`src/rtl/subsample_8x8_avg.sv`:
```
// subsample_8x8_avg
// Chroma downsampler: consumes one 8x8 block as a raster-order pixel stream
// and produces a 4x4 block where each entry is the mean of one 2x2 input quad.
// The horizontal pair is summed on even rows and parked in psum; the odd row
// completes the quad, so only one row of partial sums is ever held.

module subsample_8x8_avg #(
    parameter int PIX_W = 8,
    parameter int ROUND = 1
) (
    input  logic                         clk,
    input  logic                         rst_n,
    input  logic                         clear,
    input  logic                         valid_in,
    output logic                         ready_in,
    input  logic [PIX_W-1:0]             pixel_in,
    output logic                         valid_out,
    input  logic                         ready_out,
    output logic [3:0][3:0][PIX_W-1:0]   block_out
);

    localparam int SW = PIX_W + 2;
    localparam logic [SW-1:0] RND = (ROUND != 0) ? SW'(2) : '0;

    logic [5:0]                 pix_cnt;
    logic [PIX_W-1:0]           h_reg;
    logic [SW-1:0]              psum [4];
    logic [3:0][3:0][PIX_W-1:0] work;
    logic [3:0][3:0][PIX_W-1:0] final_block;

    logic [2:0]       row;
    logic [2:0]       col;
    logic [1:0]       quad_row;
    logic [1:0]       quad_col;
    logic             last_pix;
    logic             accept;
    logic             complete;
    logic [SW-1:0]    quad_sum;
    logic [PIX_W-1:0] quad_avg;

    assign row      = pix_cnt[5:3];
    assign col      = pix_cnt[2:0];
    assign quad_row = row[2:1];
    assign quad_col = col[2:1];
    assign last_pix = (pix_cnt == 6'd63);

    // Only the final pixel can stall: it would overwrite a block still waiting
    // for the consumer. Earlier pixels land in work, which is separate.
    assign ready_in = !(last_pix && valid_out && !ready_out);
    assign accept   = valid_in && ready_in && !clear;
    assign complete = accept && last_pix;

    // Four 8-bit pixels plus the rounding constant fit in PIX_W+2 bits.
    assign quad_sum = psum[quad_col] + SW'(h_reg) + SW'(pixel_in) + RND;
    assign quad_avg = quad_sum[SW-1:2];

    // The last quad is still being computed when the block completes, so
    // splice the fresh average into the copy of work that gets published.
    always_comb begin
        final_block       = work;
        final_block[3][3] = quad_avg;
    end

    // Raster position within the block; clear restarts the block.
    always_ff @(posedge clk or negedge rst_n) begin
        if (!rst_n) begin
            pix_cnt <= '0;
        end else if (clear) begin
            pix_cnt <= '0;
        end else if (accept) begin
            pix_cnt <= pix_cnt + 6'd1;
        end
    end

    // Horizontal pair, vertical accumulation and per-quad result storage.
    always_ff @(posedge clk or negedge rst_n) begin
        if (!rst_n) begin
            h_reg <= '0;
            for (int i = 0; i < 4; i++) begin
                psum[i] <= '0;
            end
            work <= '0;
        end else if (accept) begin
            if (!col[0]) begin
                h_reg <= pixel_in;
            end else if (!row[0]) begin
                psum[quad_col] <= SW'(h_reg) + SW'(pixel_in);
            end else begin
                work[quad_row][quad_col] <= quad_avg;
            end
        end
    end

    // Output register: a completion always loads, otherwise a handshake frees it.
    always_ff @(posedge clk or negedge rst_n) begin
        if (!rst_n) begin
            valid_out <= 1'b0;
            block_out <= '0;
        end else if (complete) begin
            valid_out <= 1'b1;
            block_out <= final_block;
        end else if (ready_out) begin
            valid_out <= 1'b0;
        end
    end

endmodule

```
`config.mk`:
```
export PLATFORM = asap7
export DESIGN_NAME = subsample_8x8_avg
export DESIGN_NICKNAME = d
export VERILOG_FILES = /design/src/rtl/subsample_8x8_avg.sv
export SDC_FILE = /design/constraint.sdc
export NUM_CORES = 1
export LEC_CHECK = 0
export BUFFER_PORTS_ARGS = -buffer_cell BUFx2_ASAP7_75t_R
export CORE_MARGIN = 2
export CORE_UTILIZATION = 30
export CORNER = BC
export CTS_BUF_LIST = BUFx16f_ASAP7_75t_R
export DETAILED_ROUTE_END_ITERATION = 8
export MAX_ROUTING_LAYER = M5
export PLACE_DENSITY = 0.51
export SYNTH_ARGS = -nofsm -noshare
export SYNTH_HDL_FRONTEND = slang
export SYNTH_SLANG_ARGS = --single-unit
```
`constraint.sdc`:
```
# times in ps, capacitances in fF
create_clock -name clk -period 530 [get_ports clk]
set_clock_uncertainty 10 [all_clocks]
set_input_delay 26.5 -clock clk [delete_from_list [all_inputs] [get_ports clk]]
set_output_delay 26.5 -clock clk [all_outputs]
set_load 2 [all_outputs]
```
Yosys cells after proc, flatten, opt, wreduce, memory -nomap -nowiden. Cells that the tools add are included.

Register bits after elaboration: 311. Latch bits: 0. RAM bits: 0. Bits in read-only memories: 0. Input port bits: 13. Memories kept: 0.

Add/subtract/negate cells: 5. $mul: 0. Divide/modulo/power cells: 0. Magnitude comparators: 6. Eq/ne operators: 1. Shift-type cells: 0. Mux-type cells: 15. Bitwise operators: 3. Reduce and logical (&&, ||, !) cells: 16.

Operators by type and width (count): 128-bit bitwise mux (1); 32-bit demux with 2-bit select (1); 40-bit bitwise mux (1); 32-bit 2-to-1 mux (1); 10-bit 2-to-1 mux (3); 10-bit by 8-bit adder with 10-bit output (2); 10-bit binary-select mux with 2-bit select (1); 10-bit demux with 2-bit select (1); 8-bit demux with 2-bit select (1); 6-bit 2-to-1 mux (2); 10-bit by 2-bit adder with 10-bit output (second input constant) (1); 8-bit by 8-bit adder with 9-bit output (1); 1-bit logical AND (8); 8-bit 2-to-1 mux (1); 6-bit by 1-bit adder with 6-bit output (second input constant) (1); 6-bit equality test (second input constant) (1); 2-bit by 3-bit less-than comparator with 1-bit output (second input constant) (2); 3-bit AND reduction (2); 2-bit by 1-bit >= comparator with 1-bit output (second input constant) (2); 2-bit nonzero test (2); 3-bit >= comparator (second input constant) (1); 1-bit logical NOT (3); 3-bit by 1-bit less-than comparator with 1-bit output (second input constant) (1); 2-bit inverter with 3-bit output (1); 3 further kinds (5).

Longest topological paths before layout. Gate-level depths: netlist of run 1.

Word-level depth: 8. Depth in mapped cells: 17. Mapped depth without buffers: 13.

Worst setup path after synthesis of run 1. OpenSTA, ideal clock, no wires.

Path kind: register -> register. From: register pix_cnt[2]. To: register work, in the netlist final_block[23]. Arrival: 415.8 ps. Slack: 89.5 ps. Stages on the path, launching flop included: 18. Buffers on the path: 4. Period minus slack after synthesis: 440.5 ps. Cells stage by stage: DFFASRHQNx1 BUFx6f BUFx3 BUFx2 NOR2x1 AO21x1 AO21x1 FAx1 INVx1 FAx1 MAJx2 MAJx2 MAJx2 MAJx2 AND3x1 NOR3x1 BUFx3 OA21x2.

Cells in the longest elaborated chain, start to end: 8.

RTL lines: start, declared (line 25) `logic [5:0] pix_cnt;`; start signal, assigned (line 71) `pix_cnt <= pix_cnt + 6'd1;`; 2-bit inverter with 3-bit output (not written as such) (line 54) `assign quad_sum = psum[quad_col] + SW'(h_reg) + SW'(pixel_in) + RND;`; 10-bit binary-select mux with 2-bit select (line 54); 10-bit 2-to-1 mux (not written as such) (2 in a row) (line 54); 10-bit by 8-bit adder with 10-bit output (2 in a row) (line 54); 10-bit by 2-bit adder with 10-bit output (line 54); 128-bit bitwise mux (line 89) `work[quad_row][quad_col] <= quad_avg;`; end signal, assigned by index (line 89); end, declared (line 28) `logic [3:0][3:0][PIX_W-1:0] work;`.

Several ways; a longest one is shown, not always the timed one. The select of a mux whose other input is x is not followed. A chain may end at the register's enable or synchronous reset.

Final worst setup path of run 1.
From: register pix_cnt[2]. To: register work, in the netlist final_block[20].

Same word-level chain as after synthesis.

==> metrics.csv, run 1 <==
metric;value;unit
fin_crit;454.6;ps
power_leakage;134.1;nW
r2r_start;pix_cnt[2]$_DFFE_PN0P_;
antennaDiodeCount;0;
dp_hpwl;3196;um
pin_count;143;
vias;12967;
die_h;30.31;um
cts_tree;done;
finalSetupTns;0;ps
period_share;85.78;%
drv_slew;68;
rows;96;
cts_buffers;18;
drt_wl_total;4688;um
synth.most_common_cell;DFFASRHQNx1;
netlist_top_cells_area;DFFASRHQNx1 55%, OA21x2 13%, NAND2x1 12%;
reg2reg_to;final_block[20]$_DFFE_PN0P_;
grt_pass1_wl;7085;um
hold-worst-slack;-13.49;ps
grt_max_degree;126;
cp-start-kind;register;
rr_worst_depth;11;
cts.sinks;299;
syn_area_per_cell;0.1555;um^2
clock_latency;59;ps
max_stage_delay;64;ps
grt_pass1_vias;11607;
largest_reg_flops;128;
setup_viol;0;
r2r_slack;75;ps
yosys_register_bits;299;
postSynthCellCount;1336;
route.detailed.drc;0;
irDropWorstVdd;7.610;mV
crit_buf_inv;2;
rsz0062_at_grt;false;
tightest_slew;373.8;ps
final_nets;1787;
power_density;7932;nW/um^2
synth_cell_type_count;38;
hold_viol;3;
ctsResizeCount;0;
io_buffers;142;
crit_top_cell;AO21x1;
critical_path_class;register to register;
design_area;242.7;um^2
fmax;2200;MHz
fp.dieW;30.31;um
ant_nets;0;
place_area;233.5;um^2
max_flop_register;block_out;
syn_to_final_growth;16.82;%
cp_cell_sequence;BUFx3 > INVx2 > OAI21x1 > AO21x1 > FAx1 > XNOR2x2 > AO21x1 > AO211x2 > AO21x2 > AOI21x1 > OA31x2;
synth_common_cells;299 x DFFASRHQNx1, 280 x NAND2x1, 264 x OA21x2, 167 x INVx1, 63 x BUFx2;
start_util;30.54;%
grt.overflow.total;0;
crit_fanout;30;
hold_path_class;input port to async pin;
synth_top_area_share;54.57;%
viasPerCell;6.438;
core_area;680.2;um^2
syn_area;207.7;um^2
cts_setup_buffers;0;
htree_levels;1;
die_area;918.9;um^2
gp_congestion;0.5959;
synthArstFlopShare;100.0;%
arrival;486;ps
routedWlPerCell;2.328;um
yosys.area.top_type;DFFASRHQNx1;
outcome;finished, violations left;
critical-path-top-delay-family;compound AO/OA/AOI/OAI gates;
seq_area_frac_synth;54.57;%
grt.total_usage;7.790;%
drive_above_1_share;33.56;%
clk_pin_slew;12;ps
endpoint_kind;register;
slew_headroom;-16.82;%
n_fill_cell;3317;
ys.flop_type;DFFASRHQNx1;
first_pass_iters;4;
drv_cap;0;
cts-root-buf;BUFx16f;
postLayoutCoreUtil;35.67;%
cts_buffer_depth;3;
ys_warn_count;1;
violations;negative hold slack, max-slew violations;
crit_path_top_delay_cell;DFFASRHQNx1;
dr.first_iter.drc_count;316;
critPathRequiredTime;561;ps
worst max-delay path by stage:
stage                            from  cells after the start  slack, ps                           to
2_1_floorplan  pix_cnt[2]$_DFFE_PN0P_                     17         90  final_block[23]$_DFFE_PN0P_
3_3_place_gp   pix_cnt[2]$_DFFE_PN0P_                     14         83  final_block[31]$_DFFE_PN0P_
3_5_place_dp   pix_cnt[2]$_DFFE_PN0P_                     14         79   block_out[127]$_DFFE_PN0P_
4_1_cts        pix_cnt[2]$_DFFE_PN0P_                     14         74  final_block[79]$_DFFE_PN0P_
5_1_grt        pix_cnt[2]$_DFFE_PN0P_                     14         60  final_block[39]$_DFFE_PN0P_
6_report       pix_cnt[2]$_DFFE_PN0P_                     11         75  final_block[20]$_DFFE_PN0P_
cells by family after synthesis:
family                   Yosys count  synth area share, %
other                              1              0.02106
AND/OR/NAND/NOR                  393                16.80
flip-flops                       299                54.57
AO/OA/AOI/OAI                    355                18.71
buffers and inverters            246                6.577
adder cells (fa/ha/maj)           24                1.937
XOR/XNOR                          18                1.390
layout by cell type, fill, tap and decap left out, types with 20 or more instances in the layout:
cell	instances
AND2x2	29
AO21x1	32
BUFx2	172
DFFASRHQNx1	299
INVx1	168
NAND2x1	280
NOR2x1	20
OA21x2	264
OR2x2	20
TIEHIx1	299
metal layers:
metal / routed length, um / share of wire, % / vias to the layer above / global-route usage (%)
M1: - / - / 4754 / -
M2: 2074 / 44 / 7553 / 15.10
M3: 2174 / 46 / 557 / 11.49
M4: 333 / 7.1 / 103 / 1.724
M5: 106 / 2.3 / 0 / 0.9692
M6: 0 / 0 / 0 / -
M7: 0 / 0 / - / -
worst register-to-register path: cells and delay by family, from the launching register on:
kind / cells / stage delay [ps]
adder cells (fa/ha/maj): 1 / 52
XOR/XNOR: 1 / 36
flip-flops: 1 / 64
buffers and inverters: 2 / 76
AO/OA/AOI/OAI: 7 / 199
area by class of cell:
cell class / instances / area (um^2) / area share, %
repair buffers: 185 / 14.03 / 5.780
clock inverters: 12 / 0.8019 / 0.3305
tie cells: 299 / 13.08 / 5.390
clock buffers: 19 / 6.094 / 2.512
well taps: 241 / 7.028 / 2.896
inverters: 169 / 7.436 / 3.064
flip-flops and latches: 299 / 113.3 / 46.71
multi-input cells: 790 / 80.85 / 33.32
report_power, final:
part	switching (mW)	internal, mW	leakage (nW)	total, mW
logic	0.429	0.183	93.1	0.612
clock network	0.315	0.336	6.70	0.651
registers	0.0211	0.641	34.3	0.662
total	0.765	1.16	134	1.92
per-stage QoR:
stage	instances	hold slack (ps)	worst slack (ps)	total power, mW
after CTS	2014	0.2107	74.43	1.952
after detailed placement	1952	28.41	78.51	1.294
final	2014	-13.49	75.37	1.925
after global routing	2014	1.154	60.38	2.001
after floorplan	1634	-0.4035	89.54	1.171
after global placement	1952	27.89	83.39	1.292
what timing repair did:
| item | 4_1_cts | 5_1_grt |
|---|---|---|
| hold endpoints to repair | 126 | 0 |
| setup endpoints to repair | 0 | 0 |
| hold buffers | 31 | 0 |
Power figures use the tool's default switching activity.
==> run 2: changes to the inputs <==
--- a/config.mk
+++ b/config.mk
@@ -5,6 +5,7 @@
 export SDC_FILE = /design/constraint.sdc
 export NUM_CORES = 1
 export LEC_CHECK = 0
+export ABC_AREA = 1
 export BUFFER_PORTS_ARGS = -buffer_cell BUFx2_ASAP7_75t_R
 export CORE_MARGIN = 2
 export CORE_UTILIZATION = 30
==> metrics.csv, run 2 <==
metric;value;unit
largest_reg_flops;128;
yosys_register_bits;299;
die_area;941.3;um^2
dr.first_iter.drc_count;261;
grt_max_degree;79;
drv_slew;0;
ys_warn_count;1;
cts_setup_buffers;0;
io_buffers;142;
register_area;113.3;um^2
holdBufCountCts;34;
tightest_slew;200.9;ps
n_fill_cell;3461;
cts.sinks;299;
vias;12874;
syn_area_per_cell;0.1481;um^2
setup_viol;0;
synthArstFlopShare;100.0;%
cts_buffer_depth;3;
first_pass_iters;3;
fin_crit;463.8;ps
drv_cap;0;
endpoint_kind;register;
finalSetupTns;0;ps
critPathRequiredTime;559;ps
cts-root-buf;BUFx16f;
rows;98;
grt_pass1_vias;11793;
cts_tree;done;
slew_headroom;37.23;%
rsz0062_at_grt;false;
start_util;30.32;%
final_nets;1906;
reg2reg_to;final_block[14]$_DFFE_PN0P_;
route.detailed.drc;0;
dp_hpwl;3197;um
final_cells;2139;
hold_path_class;input port to register;
layout_setup_ws;66.20;ps
yosys.area.top_type;DFFASRHQNx1;
busiest_layer;M2;
synth_top_area_share;53.08;%
max_flop_register;block_out;
grt.total_usage;7.553;%
r2r_slack;66;ps
grt.overflow.total;0;
m4_usage;1.338;%
critical_path_class;register to register;
ant_nets;0;
routedWlPerCell;2.133;um
drive_above_1_share;16.11;%
grt_pass1_wl;6964;um
irDropWorstVdd;5.993;mV
crit_fanout;18;
ys.flop_type;DFFASRHQNx1;
final_cell_mix;333 x INVx1, 299 x DFFASRHQNx1, 299 x TIEHIx1, 174 x BUFx2, 147 x NOR2x1;
critPathLaunch;pix_cnt[1]$_DFFE_PN0P_;
antennaDiodeCount;0;
cp-start-kind;register;
m2_length;2011;um
cts_buffers;18;
htree_levels;1;
critical-path-top-delay-family;compound AO/OA/AOI/OAI gates;
min_path_cells;4;
total_power;2.010;mW
rr_worst_depth;12;
netlist_top_cells_area;DFFASRHQNx1 53%, OAI21x1 7.3%, INVx1 6.7%;
gp_congestion;0.5887;
postSynthCellCount;1442;
pre_cts_ws;76.98;ps
max_stage_delay;68;ps
dp.cells;2073;
hold_start;pixel_in[7];
viasPerCell;6.019;
fmax;2156;MHz
power_density;8124;nW/um^2
final_common_cell;INVx1;
fp.dieW;30.68;um
grt_use_m2;14.52;%
hold_viol;0;
multi_input_area;77.86;um^2
die_h;30.68;um
use_m3;11.54;%
hold_path_end;h_reg[7]$_DFFE_PN0P_;
pin_count;143;
crit_path_top_delay_cell;DFFASRHQNx1;
clk_pin_slew;16;ps
cp_cell_sequence;INVx1 > NOR2x1 > BUFx3 > AO22x1 > AO221x1 > FAx1 > XNOR2x2 > OR2x2 > OA21x2 > OAI21x1 > XOR2x2 > AOI21x1;
dr_wl_m3;2184;um
r2r_start;pix_cnt[1]$_DFFE_PN0P_;
syn_area;213.6;um^2
arrival;493;ps
seq_area_frac_synth;53.08;%
period_share;87.51;%
core_area;704.4;um^2
power_leakage;129.0;nW
crit_buf_inv;2;
synth_common_cells;329 x INVx1, 299 x DFFASRHQNx1, 147 x NOR2x1, 142 x AO21x1, 133 x OAI21x1;
clock_latency;59;ps
drt_wl_total;4563;um
outcome;finished, final reports clean;
synth.most_common_cell;INVx1;
syn_to_final_growth;15.87;%
m4_length;270;um
synth_cell_type_count;32;
==> run 2: cell count changes after synthesis, moves of 11 or more <==
cell | before | now
AOI21x1 | 17 | 69
INVx1 | 167 | 329
NAND2x1 | 280 | 128
OR2x2 | 20 | 4
AND2x2 | 29 | 5
OAI21x1 | 7 | 133
NOR2x1 | 20 | 147
BUFx2 | 63 | 39
OR3x1 | 19 | 0
AO21x1 | 32 | 142
OA211x2 | 11 | 0
OA21x2 | 264 | 6
OA31x2 | 16 | 0
NAND2x2 | 1 | 42
==> run 2: worst reg2reg max path, stage delays in order (launching register included) <==
cell and delay [ps]:
DFFASRHQNx1 68, INVx1 32, NOR2x1 24, BUFx3 36
AO22x1 34, AO221x1 26, FAx1 66, XNOR2x2 41
OR2x2 19, OA21x2 18, OAI21x1 6, XOR2x2 46
AOI21x1 22
==> run 2: cells by family (layout without fill, tap and decap cells) <==
family	count (synthesis)	after routing	synth area share, %
xor+xnor	15	15	1.127
other cells	1	299	0.02048
buf+inv	400	553	10.50
simple gates	340	340	15.39
compound gates	372	372	18.56
fa+ha+maj	15	15	1.331
flops	299	299	53.08
==> run 2: metal layers <==
layer  part of all wire [%]  vias to the layer above
M1                        -                     4904
M7                        0                        -
M5                      2.1                        0
M6                        0                        0
M3                       48                      416
M4                      5.9                      111
M2                       44                     7443
==> run 2: cell type report <==
class	instances	area share (%)
tie	299	5.285
inverter	329	5.815
tap	246	2.899
timing repair buffer	192	5.963
multi-input combinational	742	31.46
sequential	299	45.80
clock buffer	19	2.463
clock inverter	13	0.3064
==> run 2: stage by stage <==
| step | hold slack, ps | util (%) | cell area [um^2] |
|---|---|---|---|
| finish | 4.381 | 35.13 | 247.5 |
| global route | 4.411 | 35.13 | 247.5 |
| CTS | 0.04507 | 35.13 | 247.5 |
| detailed placement | 33.06 | 33.79 | 238.0 |
| global placement | 32.95 | 33.79 | 238.0 |
| floorplan | -0.4035 | - | 226.6 |
==> run 2: worst max path at each step <==
| stage | to | slack (ps) | cells after the start |
|---|---|---|---|
| finish | final_block[14]$_DFFE_PN0P_ | 66 | 12 |
| global route | final_block[38]$_DFFE_PN0P_ | 55 | 12 |
| floorplan | final_block[30]$_DFFE_PN0P_ | 105 | 15 |
| detailed placement | final_block[38]$_DFFE_PN0P_ | 77 | 12 |
| global placement | final_block[6]$_DFFE_PN0P_ | 85 | 12 |
| CTS | final_block[62]$_DFFE_PN0P_ | 69 | 12 |
==> run 2: power breakdown <==
group	total (mW)	switching [mW]	internal, mW
Sequential	0.635	0.0115	0.623
Combinational	0.731	0.545	0.186
Clock	0.645	0.310	0.335
Total	2.01	0.867	1.14
==> run 3: changes to the inputs <==
--- a/config.mk
+++ b/config.mk
@@ -10,7 +10,7 @@
 export CORE_MARGIN = 2
 export CORE_UTILIZATION = 30
 export CORNER = BC
-export CTS_BUF_LIST = BUFx16f_ASAP7_75t_R
+export CTS_BUF_LIST = BUFx8_ASAP7_75t_R
 export DETAILED_ROUTE_END_ITERATION = 8
 export MAX_ROUTING_LAYER = M5
 export PLACE_DENSITY = 0.51
==> metrics.csv, run 3 (synthesis gave the netlist of run 2 again) <==
metric;value;unit
final_cell_mix;342 x INVx1, 299 x DFFASRHQNx1, 299 x TIEHIx1, 176 x BUFx2, 147 x NOR2x1;
io_buffers;142;
clock_latency;64;ps
postLayoutCoreUtil;35.51;%
power.internal;1.227;mW
n_fill_cell;3512;
fmax;2160;MHz
hold_viol;0;
drv_cap;0;
r2r_start;pix_cnt[1]$_DFFE_PN0P_;
cp_cell_sequence;INVx1 > NOR2x1 > BUFx3 > AO22x1 > AO221x1 > FAx1 > XNOR2x2 > OR2x2 > OA21x2 > OAI21x1 > XOR2x2 > AOI21x1;
dp_hpwl;3197;um
max_flop_register;block_out;
p_sw_share;41.57;%
critPathRequiredTime;567;ps
dr_wl_m3;2174;um
cts.sinks;299;
total_power;2.101;mW
cts-root-buf;BUFx8;
tightest_slew;193.9;ps
m4_length;325;um
cts_buffers;38;
max_stage_delay;68;ps
arrival;500;ps
viasPerCell;6.048;
drv_slew;0;
grt_pass1_vias;12007;
grt_max_degree;104;
grt.total_usage;7.726;%
largest_reg_flops;128;
irDropWorstVdd;6.026;mV
die_area;941.3;um^2
cts_tree;done;
slew_headroom;39.41;%
gp_congestion;0.5887;
p_sw;0.8733;mW
outcome;finished, final reports clean;
start_util;30.32;%
drt_wl_total;4635;um
fp.dieW;30.68;um
setup_viol;0;
endpoint_kind;register;
design_area;250.1;um^2
rsz0062_at_grt;false;
hold-worst-slack;6.122;ps
grt_pass1_wl;7067;um
routedWlPerCell;2.130;um
m2_length;2015;um
place_area;238.0;um^2
core_area;704.4;um^2
drive_above_1_share;17.25;%
crit_path_top_delay_cell;DFFASRHQNx1;
ant_nets;0;
first_pass_iters;4;
clock_power_share;34.9;%
combPwrFrac;34.8;%
cts_buffer_depth;3;
fin_crit;463.0;ps
seqPwrFrac;30.3;%
rows;98;
route.detailed.drc;0;
cts_setup_buffers;0;
crit_buf_inv;2;
pin_count;143;
hold_path_class;input port to async pin;
syn_to_final_growth;17.12;%
finalSetupTns;0;ps
power_leakage;130.3;nW
crit_fanout;18;
critPathLaunch;pix_cnt[1]$_DFFE_PN0P_;
vias;13160;
critical_path_class;register to register;
antennaDiodeCount;0;
cp-start-kind;register;
power_density;8399;nW/um^2
period_share;87.35;%
final_common_cell;INVx1;
clk_pin_slew;12;ps
die_h;30.68;um
final_nets;1928;
routed.top_layer;M5;
critical-path-top-delay-family;compound AO/OA/AOI/OAI gates;
grt.overflow.total;0;
dr.first_iter.drc_count;271;
htree_levels;2;
run 3: changes by cell type in the layout (fill, tap and decap cells not counted), sizes merged:
cell	delta
BUF	+31
INV	+6
run 3: through the flow:
| stage | setup WS [ps] | std cells |
|---|---|---|
| 2_1_floorplan | 104.9 | 1740 |
| 3_3_place_gp | 84.95 | 2073 |
| 3_5_place_dp | 76.98 | 2073 |
| 4_1_cts | 72.33 | 2176 |
| 5_1_grt | 55.57 | 2176 |
| 6_report | 67.04 | 2176 |
run 3: worst register-to-register path: cells and delay by family (launching register included):
family	cells	stage delay (ps)
AND/OR/NAND/NOR	2	42
buffers and inverters	2	66
AO/OA/AOI/OAI	5	108
XOR/XNOR	2	86
adder cells (fa/ha/maj)	1	67
flip-flops	1	68
run 3: final cells by class:
class | instances | area (um^2) | area share [%]
clock buffer | 48 | 8.398 | 3.358
clock inverter | 19 | 0.9623 | 0.3848
inverter | 329 | 14.39 | 5.754
multi-input combinational | 742 | 77.86 | 31.13
sequential | 299 | 113.3 | 45.32
tap | 246 | 7.173 | 2.868
tie | 299 | 13.08 | 5.229
timing repair buffer | 194 | 14.90 | 5.958
run 3: metal layers:
| layer | up-vias | GRT usage, % |
|---|---|---|
| M4 | 129 | 1.935 |
| M5 | 0 | 1.128 |
| M2 | 7586 | 14.50 |
| M6 | 0 | - |
| M3 | 481 | 11.48 |
| M1 | 4964 | - |
| M7 | - | - |
run 3: what timing repair did:
action                                  in CTS  in global routing
hold buffers                                36                  0
endpoints found under the setup margin       0                  0
hold endpoints to repair                   134                  0
run 3: final timing paths:
check	to	cells past startpoint	slack (ps)
setup / recovery	final_block[14]$_DFFE_PN0P_	12	67
hold / removal	block_out[72]$_DFFE_PN0P_	5	6
setup reg to reg	final_block[14]$_DFFE_PN0P_	12	67
hold reg to reg	final_block[46]$_DFFE_PN0P_	3	36
max in group asynchronous	h_reg[1]$_DFFE_PN0P_	5	434
min in group clk	pix_cnt[3]$_DFFE_PN0P_	5	6
run 3: power by group through the flow:
stage	Clock, mW	Sequential [mW]	Combinational (mW)
final	0.733	0.636	0.732
after global routing	0.779	0.637	0.775
after CTS	0.748	0.636	0.748
after detailed placement	0	0.650	0.738
after global placement	0	0.650	0.733
after floorplan	0	0.647	0.592
